### src/rtl/vlr_pkg.sv
// Shared types and ASCII/error constants for the vector log reader.
package vlr_pkg;

  typedef enum logic [2:0] {
    S_PAT,
    S_SEP,
    S_RSP,
    S_EOL,
    S_SKIP
  } state_t;

  localparam logic [7:0] CH_0  = 8'h30;
  localparam logic [7:0] CH_1  = 8'h31;
  localparam logic [7:0] CH_SP = 8'h20;
  localparam logic [7:0] CH_LF = 8'h0A;
  localparam logic [7:0] CH_CR = 8'h0D;

  localparam logic [1:0] ERR_NONE  = 2'd0;
  localparam logic [1:0] ERR_CHAR  = 2'd1;
  localparam logic [1:0] ERR_FMT   = 2'd2;
  localparam logic [1:0] ERR_SHORT = 2'd3;

  function automatic logic is_digit(input logic [7:0] c);
    return (c == CH_0) || (c == CH_1);
  endfunction

endpackage

### src/rtl/vector_log_reader_if.sv
// Byte-stream input and parsed-record output of the vector log reader.
interface vector_log_reader_if #(
  parameter int N_BITS = 3,
  parameter int R_BITS = 1,
  parameter int CNT_W  = 16
);
  logic              in_valid;
  logic [7:0]        in_byte;
  logic              in_ready;
  logic              rec_valid;
  logic              rec_ready;
  logic [N_BITS-1:0] rec_pattern;
  logic [R_BITS-1:0] rec_response;
  logic [CNT_W-1:0]  rec_index;
  logic              err_pulse;
  logic [1:0]        err_code;
  logic              seq_err;
  logic              sweep_done;

  modport slave (
    input  in_valid, in_byte, rec_ready,
    output in_ready, rec_valid, rec_pattern, rec_response, rec_index,
           err_pulse, err_code, seq_err, sweep_done
  );

  modport master (
    output in_valid, in_byte, rec_ready,
    input  in_ready, rec_valid, rec_pattern, rec_response, rec_index,
           err_pulse, err_code, seq_err, sweep_done
  );
endinterface

### src/rtl/vector_log_reader_seq_check.sv
// Tracks record index, ascending-order violations and full-sweep completion.
module vlr_seq_check #(
  parameter int N_BITS = 3,
  parameter int CNT_W  = 16
) (
  input  logic              clk,
  input  logic              rst,
  input  logic              load,
  input  logic [N_BITS-1:0] pattern,
  output logic [CNT_W-1:0]  rec_index,
  output logic              seq_err,
  output logic              sweep_done
);
  localparam logic [CNT_W-1:0] LAST_IDX = CNT_W'((64'd1 << N_BITS) - 64'd1);

  logic [N_BITS-1:0] expected;
  logic [CNT_W-1:0]  next_idx;

  // Expected follows the observed pattern so a single skip flags only once.
  always_ff @(posedge clk or posedge rst) begin
    if (rst) begin
      expected   <= '0;
      next_idx   <= '0;
      rec_index  <= '0;
      seq_err    <= 1'b0;
      sweep_done <= 1'b0;
    end else if (load) begin
      if (pattern != expected) seq_err <= 1'b1;
      expected  <= pattern + N_BITS'(1);
      rec_index <= next_idx;
      next_idx  <= next_idx + CNT_W'(1);
      if (next_idx == LAST_IDX) sweep_done <= 1'b1;
    end
  end

endmodule

### src/rtl/vector_log_reader.sv
// Parses "<pattern> <response>\n" ASCII lines into records with order checking.
module vector_log_reader
  import vlr_pkg::*;
#(
  parameter int N_BITS = 3,
  parameter int R_BITS = 1,
  parameter int CNT_W  = 16
) (
  input logic CK,
  input logic reset,
  vector_log_reader_if.slave bus
);
  localparam int unsigned MAXW = (N_BITS > R_BITS) ? N_BITS : R_BITS;
  localparam int unsigned BW   = $clog2(MAXW + 1);

  state_t            state, state_n;
  logic [N_BITS-1:0] pat_q, pat_n;
  logic [R_BITS-1:0] rsp_q, rsp_n;
  logic [BW-1:0]     cnt_q, cnt_n;
  logic              cr_q, cr_n;
  logic              accept, load, err_now, bit_in;
  logic [1:0]        err_val;

  logic              rec_valid_q;
  logic [N_BITS-1:0] rec_pattern_q;
  logic [R_BITS-1:0] rec_response_q;
  logic              err_pulse_q;
  logic [1:0]        err_code_q;

  assign bus.in_ready     = !rec_valid_q || bus.rec_ready;
  assign accept           = bus.in_valid && bus.in_ready;
  assign bit_in           = (bus.in_byte == CH_1);
  assign bus.rec_valid    = rec_valid_q;
  assign bus.rec_pattern  = rec_pattern_q;
  assign bus.rec_response = rec_response_q;
  assign bus.err_pulse    = err_pulse_q;
  assign bus.err_code     = err_code_q;

  always_comb begin
    state_n = state;
    pat_n   = pat_q;
    rsp_n   = rsp_q;
    cnt_n   = cnt_q;
    cr_n    = cr_q;
    load    = 1'b0;
    err_now = 1'b0;
    err_val = ERR_NONE;
    if (accept) begin
      unique case (state)
        S_PAT: begin
          if (is_digit(bus.in_byte)) begin
            pat_n = N_BITS'({pat_q, bit_in});
            cnt_n = cnt_q + BW'(1);
            if (cnt_q == BW'(N_BITS - 1)) begin
              state_n = S_SEP;
              cnt_n   = '0;
            end
          end else if (bus.in_byte == CH_LF) begin
            if (cnt_q != '0) begin
              err_now = 1'b1;
              err_val = ERR_SHORT;
            end
          end else begin
            err_now = 1'b1;
            err_val = ERR_CHAR;
            state_n = S_SKIP;
          end
        end
        S_SEP: begin
          if (bus.in_byte == CH_SP) begin
            state_n = S_RSP;
          end else if (bus.in_byte == CH_LF) begin
            err_now = 1'b1;
            err_val = ERR_SHORT;
            state_n = S_PAT;
          end else begin
            err_now = 1'b1;
            err_val = ERR_FMT;
            state_n = S_SKIP;
          end
        end
        S_RSP: begin
          if (is_digit(bus.in_byte)) begin
            rsp_n = R_BITS'({rsp_q, bit_in});
            cnt_n = cnt_q + BW'(1);
            if (cnt_q == BW'(R_BITS - 1)) begin
              state_n = S_EOL;
              cnt_n   = '0;
            end
          end else if (bus.in_byte == CH_LF) begin
            err_now = 1'b1;
            err_val = ERR_SHORT;
            state_n = S_PAT;
          end else begin
            err_now = 1'b1;
            err_val = ERR_CHAR;
            state_n = S_SKIP;
          end
        end
        S_EOL: begin
          if (bus.in_byte == CH_CR && !cr_q) begin
            cr_n = 1'b1;
          end else if (bus.in_byte == CH_LF) begin
            load    = 1'b1;
            state_n = S_PAT;
          end else begin
            err_now = 1'b1;
            err_val = ERR_FMT;
            state_n = S_SKIP;
          end
        end
        S_SKIP: begin
          if (bus.in_byte == CH_LF) state_n = S_PAT;
        end
        default: state_n = S_PAT;
      endcase
      // The output registers load from pat_q/rsp_q, so clearing here is safe.
      if (err_now || load) begin
        pat_n = '0;
        rsp_n = '0;
        cnt_n = '0;
        cr_n  = 1'b0;
      end
    end
  end

  always_ff @(posedge CK or posedge reset) begin
    if (reset) begin
      state          <= S_PAT;
      pat_q          <= '0;
      rsp_q          <= '0;
      cnt_q          <= '0;
      cr_q           <= 1'b0;
      rec_valid_q    <= 1'b0;
      rec_pattern_q  <= '0;
      rec_response_q <= '0;
      err_pulse_q    <= 1'b0;
      err_code_q     <= ERR_NONE;
    end else begin
      state       <= state_n;
      pat_q       <= pat_n;
      rsp_q       <= rsp_n;
      cnt_q       <= cnt_n;
      cr_q        <= cr_n;
      err_pulse_q <= err_now;
      if (err_now) err_code_q <= err_val;
      if (load) begin
        rec_valid_q    <= 1'b1;
        rec_pattern_q  <= pat_q;
        rec_response_q <= rsp_q;
      end else if (bus.rec_ready) begin
        rec_valid_q <= 1'b0;
      end
    end
  end

  vlr_seq_check #(
    .N_BITS(N_BITS),
    .CNT_W (CNT_W)
  ) u_seq_check (
    .clk       (CK),
    .rst       (reset),
    .load      (load),
    .pattern   (pat_q),
    .rec_index (bus.rec_index),
    .seq_err   (bus.seq_err),
    .sweep_done(bus.sweep_done)
  );

endmodule

### src/flat_wrapper.sv
// flat-port wrapper written by rule: the top's interface ports become plain ports
module vector_log_reader_flat import vlr_pkg::*;
#(
  parameter int N_BITS = 3,
  parameter int R_BITS = 1,
  parameter int CNT_W  = 16
)
  (CK, reset, bus_in_valid, bus_in_byte, bus_rec_ready, bus_in_ready, bus_rec_valid, bus_rec_pattern, bus_rec_response, bus_rec_index, bus_err_pulse, bus_err_code, bus_seq_err, bus_sweep_done);
  vector_log_reader_if #(.N_BITS(N_BITS), .R_BITS(R_BITS), .CNT_W(CNT_W)) bus_i ();
  input logic CK;
  input logic reset;
  input wire logic [$bits(bus_i.in_valid)-1:0] bus_in_valid;
  input wire logic [$bits(bus_i.in_byte)-1:0] bus_in_byte;
  input wire logic [$bits(bus_i.rec_ready)-1:0] bus_rec_ready;
  output wire logic [$bits(bus_i.in_ready)-1:0] bus_in_ready;
  output wire logic [$bits(bus_i.rec_valid)-1:0] bus_rec_valid;
  output wire logic [$bits(bus_i.rec_pattern)-1:0] bus_rec_pattern;
  output wire logic [$bits(bus_i.rec_response)-1:0] bus_rec_response;
  output wire logic [$bits(bus_i.rec_index)-1:0] bus_rec_index;
  output wire logic [$bits(bus_i.err_pulse)-1:0] bus_err_pulse;
  output wire logic [$bits(bus_i.err_code)-1:0] bus_err_code;
  output wire logic [$bits(bus_i.seq_err)-1:0] bus_seq_err;
  output wire logic [$bits(bus_i.sweep_done)-1:0] bus_sweep_done;
  assign bus_i.in_valid = bus_in_valid;
  assign bus_i.in_byte = bus_in_byte;
  assign bus_i.rec_ready = bus_rec_ready;
  assign bus_in_ready = bus_i.in_ready;
  assign bus_rec_valid = bus_i.rec_valid;
  assign bus_rec_pattern = bus_i.rec_pattern;
  assign bus_rec_response = bus_i.rec_response;
  assign bus_rec_index = bus_i.rec_index;
  assign bus_err_pulse = bus_i.err_pulse;
  assign bus_err_code = bus_i.err_code;
  assign bus_seq_err = bus_i.seq_err;
  assign bus_sweep_done = bus_i.sweep_done;
  vector_log_reader #(.N_BITS(N_BITS), .R_BITS(R_BITS), .CNT_W(CNT_W)) u_core (.CK(CK), .reset(reset), .bus(bus_i));
endmodule
### config.mk
export PLATFORM = ihp-sg13g2
export DESIGN_NAME = vector_log_reader_flat
export DESIGN_NICKNAME = d
export VERILOG_FILES = /design/src/rtl/vlr_pkg.sv /design/src/rtl/vector_log_reader_if.sv /design/src/rtl/vector_log_reader_seq_check.sv /design/src/rtl/vector_log_reader.sv /design/src/flat_wrapper.sv
export SDC_FILE = /design/constraint.sdc
export NUM_CORES = 1
export LEC_CHECK = 0
export BUFFER_PORTS_ARGS = -buffer_cell sg13g2_buf_4
export CORE_ASPECT_RATIO = 0.5
export CORE_MARGIN = 20
export CORE_UTILIZATION = 35
export DETAILED_ROUTE_END_ITERATION = 7
export GPL_TIMING_DRIVEN = 0
export PLACE_DENSITY = 0.66
export SYNTH_ARGS = -nofsm -noshare
export SYNTH_HDL_FRONTEND = slang
export SYNTH_HIERARCHICAL = 1
export SYNTH_SLANG_ARGS = --single-unit
### constraint.sdc
create_clock -name CK -period 2.25 [get_ports CK]
set_input_delay 0.3375 -clock CK [delete_from_list [all_inputs] [get_ports CK]]
set_output_delay 0.3375 -clock CK [all_outputs]
set_load 0.01 [all_outputs]
==> results of run 1 <==
==> critical path, stage by stage <==
cell and delay [ps]:
buf_4 70, nor2b_1 130, and4_1 180, buf_4 120, nand2_2 110, nor2_2 140, buf_8 110, buf_1 150
nand4_1 130, buf_2 120, nor4_2 230, and4_1 220, xor2_1 90
==> sequential cells by signal, indices dropped and copies added (netlist names) <==
name,flops
u_core/bus.err_code,2
u_core/bus.err_pulse,1
u_core/bus.rec_pattern,3
u_core/bus.rec_response,1
u_core/bus.rec_valid,1
u_core/cnt_q,2
u_core/cr_q,1
u_core/pat_q,3
u_core/rsp_q,1
u_core/state,3
u_core/u_seq_check/expected,3
u_core/u_seq_check/next_idx,16
u_core/u_seq_check/rec_index,16
u_core/u_seq_check/seq_err,1
u_core/u_seq_check/sweep_done,1
==> cells by family after synthesis <==
kind of cell	share of synthesized area, %
and+or+nand+nor	19.0
muxes	8.60
AOI/OAI and AO/OA	6.69
buffers and inverters	3.29
xor gates and xnor gates	6.88
DFF	55.5
==> per-stage QoR <==
step	hold WS (ps)	TNS [ps]	setup WS (ps)	cell area, µm²
2_1_floorplan	269	0	258	4850
3_3_place_gp	277	-400	-117	5410
3_5_place_dp	284	-3220	-335	5510
4_1_cts	293	0	32.1	5740
5_1_grt	307	0	29.1	5760
6_report	288	0	146	5760
==> cell type report <==
| type | instances | area, µm² |
|---|---|---|
| sequential | 55 | 2690 |
| timing repair buffer | 55 | 677 |
| clock inverter | 1 | 5.44 |
| clock buffer | 9 | 212 |
| fill | 784 | 7420 |
| buffer | 7 | 78.0 |
| inverter | 15 | 81.6 |
| multi-input combinational | 176 | 2010 |
==> metal layers <==
metal | GRT usage, % | vias up | share of wire, % | wire (µm)
Metal4 | 0 | 0 | 1.5 | 126
Metal5 | 0 | - | 0 | 0
Metal3 | 6.83 | 30 | 43 | 3600
Metal1 | - | 1065 | - | -
Metal2 | 11.3 | 907 | 55 | 4630
==> final timing paths <==
check,endpoint,slack (ps),cells after the start
max in group asynchronous,u_core/u_seq_check/rec_index[10]$_DFFE_PP0P_,1180,5
hold / removal,u_core/u_seq_check/seq_err$_DFFE_PP0P_,290,1
setup reg to reg,u_core/u_seq_check/next_idx[11]$_DFFE_PP0P_,180,12
setup / recovery,u_core/u_seq_check/next_idx[11]$_DFFE_PP0P_,150,13
min in group asynchronous,u_core/state[0]$_DFFE_PP0P_,440,2
hold reg to reg,u_core/u_seq_check/seq_err$_DFFE_PP0P_,290,1
==> timing repair <==
action / CTS / global route
gates resized for setup: 1 / 2
pin swaps: 1 / 1
setup endpoints to repair: 7 / 6
setup buffers: 1 / 2
==> power by group through the flow <==
stage / Clock [mW] / Sequential (mW) / Combinational, mW
final: 0.514 / 1.39 / 0.186
after floorplan: 0 / 1.40 / 0.123
after CTS: 0.532 / 1.39 / 0.187
after global placement: 0 / 1.40 / 0.178
after detailed placement: 0 / 1.40 / 0.187
after global routing: 0.560 / 1.39 / 0.205
==> placed cells by master (no fill, tap or decap) <==
| cell | instances |
|---|---|
| or2_1 | 3 |
| a21oi_1 | 8 |
| and4_2 | 1 |
| nor2b_1 | 4 |
| nand3_1 | 8 |
| nand2_1 | 14 |
| dfrbpq_1 | 55 |
| and3_1 | 1 |
| nand3b_1 | 1 |
| a22oi_1 | 5 |
| buf_8 | 10 |
| nor2_2 | 2 |
| buf_4 | 39 |
| a21o_1 | 4 |
| nor4_2 | 1 |
| and2_1 | 7 |
| xnor2_1 | 17 |
| inv_1 | 16 |
| nor4_1 | 6 |
| xor2_1 | 6 |
| nand2b_1 | 9 |
| nor2_1 | 16 |
| buf_1 | 19 |
| nor3_1 | 10 |
| nand4_1 | 6 |
| o21ai_1 | 13 |
| buf_2 | 3 |
| and4_1 | 5 |
| a221oi_1 | 2 |
| nor3_2 | 3 |
| mux2_1 | 23 |
| nand2_2 | 1 |
==> flow_summary.toml, run 1 <==
[yosys]
synth_top_area_share_pct = 55.5
yosysWarnings = 5
syn_area_per_cell_um2 = 19.2
ys_top_cells_by_count = "55 x dfrbpq_1, 23 x mux2_1, 17 x nor2_1, 17 x xnor2_1"
synth_area_leaders = "dfrbpq_1 56%, mux2_1 8.6%, xnor2_1 5.1%"
syn_area_um2 = 4850
synth_fp_nets = 265
synth_cells = 253
yosysTopAreaCell = "dfrbpq_1"
synth_ff_type = "dfrbpq_1"
yosysUniqueCellTypes = 31
yosysMostFrequentCell = "dfrbpq_1"
synth_seq_cells = 55
yosysSeqAreaShare_pct = 55.5

[clocking]
cts_tree = "built"
cts.sinks = 55
numCtsBuffers = 9
cts_root_buf = "buf_8"
clkLatencyLatePin_ps = 170
cts_max_path_buffers = 2
cts-htree-levels = 3
cts.hold.buffers_added = 0
clkTransAtPathRegs_ps = 30

[cells_and_area]
diodes = 0
final_util_pct = 43.7
final_nets = 331
finalNonFillerCells = 318
layout-drive-gt1-share_pct = 18.9
synthToLayoutAreaGrowth_pct = 18.7

[pwr]
power.density_nw_per_um2 = 363
seq_power_share_pct = 66.5
pwr-share-clk_pct = 24.6
leakagePower_nw = 498
power.total_mw = 2.09
irDropWorstVdd_v = 0.00334
comb_power_share_pct = 8.9
internal-power_mw = 1.75
p_switching_mw = 0.343
switching_share_pct = 16.4

[worst_setup_path]
r2r-start = "u_core/state[1]$_DFFE_PP0P_"
crit_path_start = "bus_in_byte[3]"
critPathLaunchType = "input port"
path_class = "input port to flip-flop"
cp-end-kind = "flip-flop"
cp_max_fo = 8
cp.required_ps = 2300
crit_arrival_ps = 2150

[floorplan]
row_count = 21
die_area_um2 = 25500
nWellTaps = 0
dieHeight_um = 123
io_pins = 39
fp.dieW_um = 207
design.core.area_um2 = 13200
start_util_pct = 36.8

[route]
wirelength_um = 8350
dr.first_iter.drc_count = 140
ant_nets = 0
vias = 2002
wl_per_cell_um = 26.3
drt_first_pass_iters = 4
via_per_inst = 6.30
drc = 0

[grt]
grt_pass1_wl_um = 13000
grt_max_degree = 9
grtUsageTotal_pct = 4.40
grt-ovfl-total = 0
grt_pass1_vias = 2029
grt_antenna_before_repair = 0

[sta]
hold_viol_final = 0
fin_skew_ps = 3.70
clock.fmax_mhz = 475
timing_worst_slew_pin_value_ps = 372
finalSetupViolations = 0
fin_crit_sh_pct = 93.5
slew_headroom_pct = 85.2
maxSlewViolCount = 0
fanout_violations = 0
grt_setup_unrepaired = "no"
fin_crit_ps = 2100

[job]
cap_violations = 0

[place]
port_buffers = 38
gp_congestion = 0.527
dpl.hpwl_um = 6540
dp.cells = 305

[status]
outcome = "finished clean"

[worst_hold_path]
min-delay-start = "u_core/u_seq_check/seq_err$_DFFE_PP0P_"
min_path_type = "flip-flop to flip-flop"
Power figures use the tool's default switching activity.
==> inputs of run 2 (changes only) <==
--- a/config.mk
+++ b/config.mk
@@ -5,6 +5,7 @@
 export SDC_FILE = /design/constraint.sdc
 export NUM_CORES = 1
 export LEC_CHECK = 0
+export ABC_AREA = 1
 export BUFFER_PORTS_ARGS = -buffer_cell sg13g2_buf_4
 export CORE_ASPECT_RATIO = 0.5
 export CORE_MARGIN = 20
@@ -12,6 +13,7 @@
 export DETAILED_ROUTE_END_ITERATION = 7
 export GPL_TIMING_DRIVEN = 0
 export PLACE_DENSITY = 0.66
+export SLEW_MARGIN = 20
 export SYNTH_ARGS = -nofsm -noshare
 export SYNTH_HDL_FRONTEND = slang
 export SYNTH_HIERARCHICAL = 1
==> run 2 against run 1 <==
Effect of this change: maximum frequency up 11%; setup slack better by 210 ps; total power up 8.1%; synthesized cell count up 23%; register-to-register slack better by 250 ps; largest power group unchanged.
==> flow_summary.toml, run 2 <==
[worst_setup_path]
slowest_stage = "nand3_1"
path_class = "input port to flip-flop"
cp_max_fo = 7
critPathLaunchType = "input port"
crit_chain = "buf_4, nor2_2, nand2_2, nor2_2, nand2_2, nor2_2, buf_8, nand2_2, nor2_2, nand3_1, nor2_1, nand3_1, nand2_1, nand2_1"
cpPeakStageDelay_ps = 270
cp_common_cell = "nor2_2"
crit_arrival_ps = 1960
cp.required_ps = 2310
cp-end-kind = "flip-flop"

[yosys]
synth_cells = 312
syn_area_um2 = 5010
yosysTopAreaCell = "dfrbpq_1"
yosysSeqAreaShare_pct = 53.8
yosysWarnings = 5
syn_area_per_cell_um2 = 16.1
synth_seq_cells = 55
synth_ff_type = "dfrbpq_1"
synth_fp_nets = 324
ys_top_cells_by_count = "55 x dfrbpq_1, 44 x nand2_1, 37 x nor2_1"
yosysUniqueCellTypes = 26
synth_area_leaders = "dfrbpq_1 54%, nand2_1 6.4%, nor2_1 5.4%"
synth_top_area_share_pct = 53.8
yosysMostFrequentCell = "dfrbpq_1"

[job]
cap_violations = 0

[cells_and_area]
synthToLayoutAreaGrowth_pct = 17.0
top_regs = "u_core/u_seq_check/next_idx: 16 flops, u_core/u_seq_check/rec_index: 16 flops"
final_util_pct = 43.7
layout-drive-gt1-share_pct = 22.6
diodes = 0
final_cell_mix = "55 x dfrbpq_1, 44 x nand2_1, 38 x buf_4, 37 x inv_1, 37 x nor2_1"
layout_commonest_cell = "dfrbpq_1"
final_nets = 384

[floorplan]
nWellTaps = 0
start_util_pct = 37.4
design.core.area_um2 = 13400
die_area_um2 = 26100
io_pins = 39
dieHeight_um = 125
fp.dieW_um = 209
row_count = 21

[grt]
grt-ovfl-total = 0
grtUsageTotal_pct = 4.60
grt_antenna_before_repair = 0
grt_pass1_vias = 2289
grt_max_degree = 9
grt_pass1_wl_um = 14000

[route]
vias = 2119
dr.first_iter.drc_count = 90
wl_metal2_um = 4630
metal4_length_um = 79
ant_nets = 0
metal3WireLength_um = 3640
drc = 0
wirelength_um = 8350
drt_first_pass_iters = 4
via_per_inst = 5.71
wl_per_cell_um = 22.5

[sta]
slew_headroom_pct = 86.5
tns_ps = 0
fanout_violations = 0
fin_skew_ps = 1.71
fin_ws_ps = 354
fin_crit_sh_pct = 84.3
maxSlewViolCount = 0
timing_worst_slew_pin_value_ps = 338
hold-worst-slack_ps = 287
hold_viol_final = 0
clock.fmax_mhz = 527
grt_setup_unrepaired = "no"
finalSetupViolations = 0
fin_crit_ps = 1900

[pwr]
leakagePower_nw = 505
irDropWorstVdd_v = 0.00469
power.density_nw_per_um2 = 386

[clocking]
cts_root_buf = "buf_8"
cts-resized-gates = 0
cts_max_path_buffers = 2
cts-htree-levels = 3
cts.hold.buffers_added = 0
clkLatencyLatePin_ps = 180
cts.sinks = 55
clkTransAtPathRegs_ps = 30
post-cts-setup-buffers = 0
numCtsBuffers = 9
cts_tree = "built"

[place]
port_buffers = 38
dp_slack_ps = 172
dpl.hpwl_um = 6620
gp_congestion = 0.501

[status]
outcome = "finished clean"

[worst_hold_path]
min_path_type = "flip-flop to flip-flop"
-- run 2: cell types whose count changed after synthesis, moves of 6 or more --
| cell | previous run | this run |
|---|---|---|
| nand4_1 | 6 | 0 |
| inv_1 | 15 | 36 |
| nand2b_1 | 9 | 2 |
| nand2_1 | 15 | 44 |
| and2_1 | 7 | 0 |
| nand2_2 | 0 | 12 |
| xnor2_1 | 17 | 9 |
| mux2_1 | 23 | 8 |
| nor2_1 | 17 | 37 |
| nand3_1 | 8 | 17 |
| a21oi_1 | 8 | 20 |
| nor2_2 | 1 | 13 |
-- run 2: cell families (layout without fill, tap and decap cells) --
| group | after synthesis | count (layout) | synth area share, % |
|---|---|---|---|
| AOI/OAI and AO/OA | 44 | 44 | 8.62 |
| xor gates and xnor gates | 12 | 12 | 3.48 |
| buffers and inverters | 46 | 105 | 5.76 |
| DFF | 55 | 55 | 53.8 |
| muxes | 8 | 8 | 2.90 |
| and+or+nand+nor | 147 | 147 | 25.5 |
-- run 2: worst max-delay path, delay by kind of cell --
kind / cells / cell delay (ps)
buffers and inverters: 2 / 190
AND/OR/NAND/NOR: 12 / 1440
-- run 2: report_power, final --
group / total [mW] / internal (mW) / switching (mW)
Sequential: 1.42 / 1.39 / 0.0323
Combinational: 0.318 / 0.124 / 0.195
Clock: 0.518 / 0.296 / 0.222
-- run 2: stage by stage --
step                      total power [mW]  cell area [µm²]  cells
after floorplan                       1.66             5010    312
after global placement                1.75             5560    350
after detailed placement              1.76             5640    361
after CTS                             2.28             5860    371
after global routing                  2.35             5860    371
final                                 2.26             5860    371
-- run 2: cell type report --
class                   instances  area [µm²]
repair buffers                 49         631
clock inverters                 1        5.44
multi-input cells             211        2030
inverters                      42         243
flip-flops and latches         55        2690
clock buffers                   9         212
fillers                       805        7550
plain buffers                   4        45.4
-- run 2: layer usage --
layer	up-vias	part of all wire, %	global-route usage, %
Metal1	1178	-	-
Metal3	22	44	7.25
Metal4	2	0.95	0
Metal2	917	55	11.7
Metal5	-	0	0
-- run 2: worst paths after layout --
kind	cells after the start	slack, ps	startpoint	end
setup / recovery	14	350	bus_in_byte[6]	u_core/u_seq_check/next_idx[13]$_DFFE_PP0P_
hold / removal	1	290	u_core/u_seq_check/seq_err$_DFFE_PP0P_	u_core/u_seq_check/seq_err$_DFFE_PP0P_
setup reg to reg	12	430	u_core/state[0]$_DFFE_PP0P_	u_core/u_seq_check/next_idx[13]$_DFFE_PP0P_
hold reg to reg	1	290	u_core/u_seq_check/seq_err$_DFFE_PP0P_	u_core/u_seq_check/seq_err$_DFFE_PP0P_
max in group asynchronous	4	1270	reset	u_core/cr_q$_DFFE_PP0P_
min in group asynchronous	2	440	reset	u_core/state[0]$_DFFE_PP0P_
==> inputs of run 3 (changes only) <==
==> constraint.sdc (replaced) <==
create_clock -name CK -period 1.95 [get_ports CK]
set_input_delay 0.2925 -clock CK [delete_from_list [all_inputs] [get_ports CK]]
set_output_delay 0.2925 -clock CK [all_outputs]
set_load 0.01 [all_outputs]
==> run 3 against run 2 <==
Effect of this change: clock skew about the same; wire length is 0.25% lower; combinational power rose by 15%; clock power increased by 15%; first-iteration DRC count grew 1.1%; critical path depth grew 1; die area unchanged; utilization up 0.16 points; sequential share of layout area shrank 0.17 points; critical path type unchanged; largest cell class unchanged; largest power group unchanged.
==> flow_summary.toml, run 3 (synthesis gave the netlist of run 2 again) <==
[status]
outcome = "finished clean"

[sta]
fin_skew_ps = 1.30
fin_crit_ps = 1720
fanout_violations = 0
clock.fmax_mhz = 580
grt_setup_unrepaired = "no"
slew_headroom_pct = 86.5
fin_crit_sh_pct = 88.5
timing_worst_slew_pin_value_ps = 339
hold_viol_final = 0
fin_ws_ps = 225
hold-worst-slack_ps = 287
finalSetupViolations = 0
tns_ps = 0
maxSlewViolCount = 0

[floorplan]
row_count = 21
fp.dieW_um = 209
die_area_um2 = 26100
dieHeight_um = 125
design.core.area_um2 = 13400
nWellTaps = 0
start_util_pct = 37.4
io_pins = 39

[route]
metal3WireLength_um = 3650
wirelength_um = 8330
vias = 2130
via_per_inst = 5.71
drc = 0
dr.first_iter.drc_count = 91
ant_nets = 0
drt_first_pass_iters = 4
metal4_length_um = 103
wl_per_cell_um = 22.3
wl_metal2_um = 4570

[place]
gp_congestion = 0.501
place_area_um2 = 5640
dpl.hpwl_um = 6620
dp_slack_ps = -82.7
port_buffers = 38

[clocking]
numCtsBuffers = 9
cts_max_path_buffers = 2
post-cts-setup-buffers = 0
cts-htree-levels = 3
cts_tree = "built"
cts_root_buf = "buf_8"
cts.sinks = 55
clkTransAtPathRegs_ps = 30
cts-resized-gates = 0
clkLatencyLatePin_ps = 180
cts.hold.buffers_added = 0

[worst_setup_path]
ff2ff_setup_slack_ps = 250
critPathTopFamily = "simple AND/OR/NAND/NOR gates"
r2r-start = "u_core/state[0]$_DFFE_PP0P_"
worst-path-buf-inv = 3
cp-end-kind = "flip-flop"
crit_chain = "buf_4, nor2_2, nand2_2, nor2_2, nand2_2, nor2_2, buf_8, nand2_2, nor2_2, nand3_1, buf_4, nor2_1, nand3_1, nand2_1, nand2_1"
cp_max_fo = 7
cp.required_ps = 2010
crit_path_start = "bus_in_byte[6]"
reg2reg_depth = 13
slowest_stage = "nor2_2"
cp_common_cell = "nor2_2"
crit_arrival_ps = 1780
critPathLaunchType = "input port"
path_depth = 15
cpPeakStageDelay_ps = 190
r2r_end = "u_core/u_seq_check/next_idx[13]$_DFFE_PP0P_"
crit_path_end = "u_core/u_seq_check/next_idx[13]$_DFFE_PP0P_"
path_class = "input port to flip-flop"

[grt]
grtUsageTotal_pct = 4.60
grt_pass1_wl_um = 14000
grt-ovfl-total = 0
grt_pass1_vias = 2289
grt_antenna_before_repair = 0
grt_max_degree = 9

[job]
cap_violations = 0

[cells_and_area]
final_cell_mix = "55 x dfrbpq_1, 44 x nand2_1, 39 x buf_4, 37 x inv_1, 37 x nor2_1"
final_nets = 386
nFillCells = 805
layout_commonest_cell = "dfrbpq_1"
final_util_pct = 43.8
diodes = 0
fin_area_um2 = 5880
layout-drive-gt1-share_pct = 22.8
top_regs = "u_core/u_seq_check/next_idx: 16 flops, u_core/u_seq_check/rec_index: 16 flops"
synthToLayoutAreaGrowth_pct = 17.4

[pwr]
leakagePower_nw = 504
power.density_nw_per_um2 = 443
irDropWorstVdd_v = 0.00541

[worst_hold_path]
min_path_type = "flip-flop to flip-flop"
-- run 3: cell types whose count changed in the layout (fill, tap and decap cells not counted) --
cell / change
buf_4: +1
buf_1: +1
-- run 3: area by class of cell --
| cell class | instances | area [µm²] | area share (%) |
|---|---|---|---|
| clock buffer | 9 | 212 | 3.61 |
| multi-input combinational | 211 | 2030 | 34.5 |
| clock inverter | 1 | 5.44 | 0.0926 |
| sequential | 55 | 2690 | 45.8 |
| inverter | 42 | 243 | 4.13 |
| timing repair buffer | 51 | 653 | 11.1 |
| buffer | 4 | 45.4 | 0.771 |
-- run 3: report_power, final --
part | total, mW | internal, mW | switching (mW)
sequential | 1.64 | 1.61 | 0.0373
clock | 0.597 | 0.341 | 0.255
combinational | 0.367 | 0.143 | 0.224
-- run 3: through the flow --
stage          total power [mW]  cells
6_report                   2.61    373
5_1_grt                    2.71    373
4_1_cts                    2.63    371
3_5_place_dp               2.03    361
3_3_place_gp               2.02    350
2_1_floorplan              1.91    312
-- run 3: worst min path at each step --
stage                                                 from                                endpoint  slack [ps]  depth (start not counted)
detailed placement  u_core/u_seq_check/seq_err$_DFFE_PP0P_  u_core/u_seq_check/seq_err$_DFFE_PP0P_         280                          1
floorplan                         u_core/rsp_q$_DFFE_PP0P_                u_core/rsp_q$_DFFE_PP0P_         270                          2
CTS                 u_core/u_seq_check/seq_err$_DFFE_PP0P_  u_core/u_seq_check/seq_err$_DFFE_PP0P_         290                          1
global route        u_core/u_seq_check/seq_err$_DFFE_PP0P_  u_core/u_seq_check/seq_err$_DFFE_PP0P_         300                          1
global placement    u_core/u_seq_check/seq_err$_DFFE_PP0P_  u_core/u_seq_check/seq_err$_DFFE_PP0P_         280                          1
finish              u_core/u_seq_check/seq_err$_DFFE_PP0P_  u_core/u_seq_check/seq_err$_DFFE_PP0P_         290                          1
-- run 3: layer usage --
metal   global-route usage, %  part of all wire (%)  vias to the layer above
Metal1                      -                     -                     1182
Metal2                   11.7                    55                      922
Metal3                   7.25                    44                       26
Metal4                      0                   1.2                        0
Metal5                      0                     0                        -
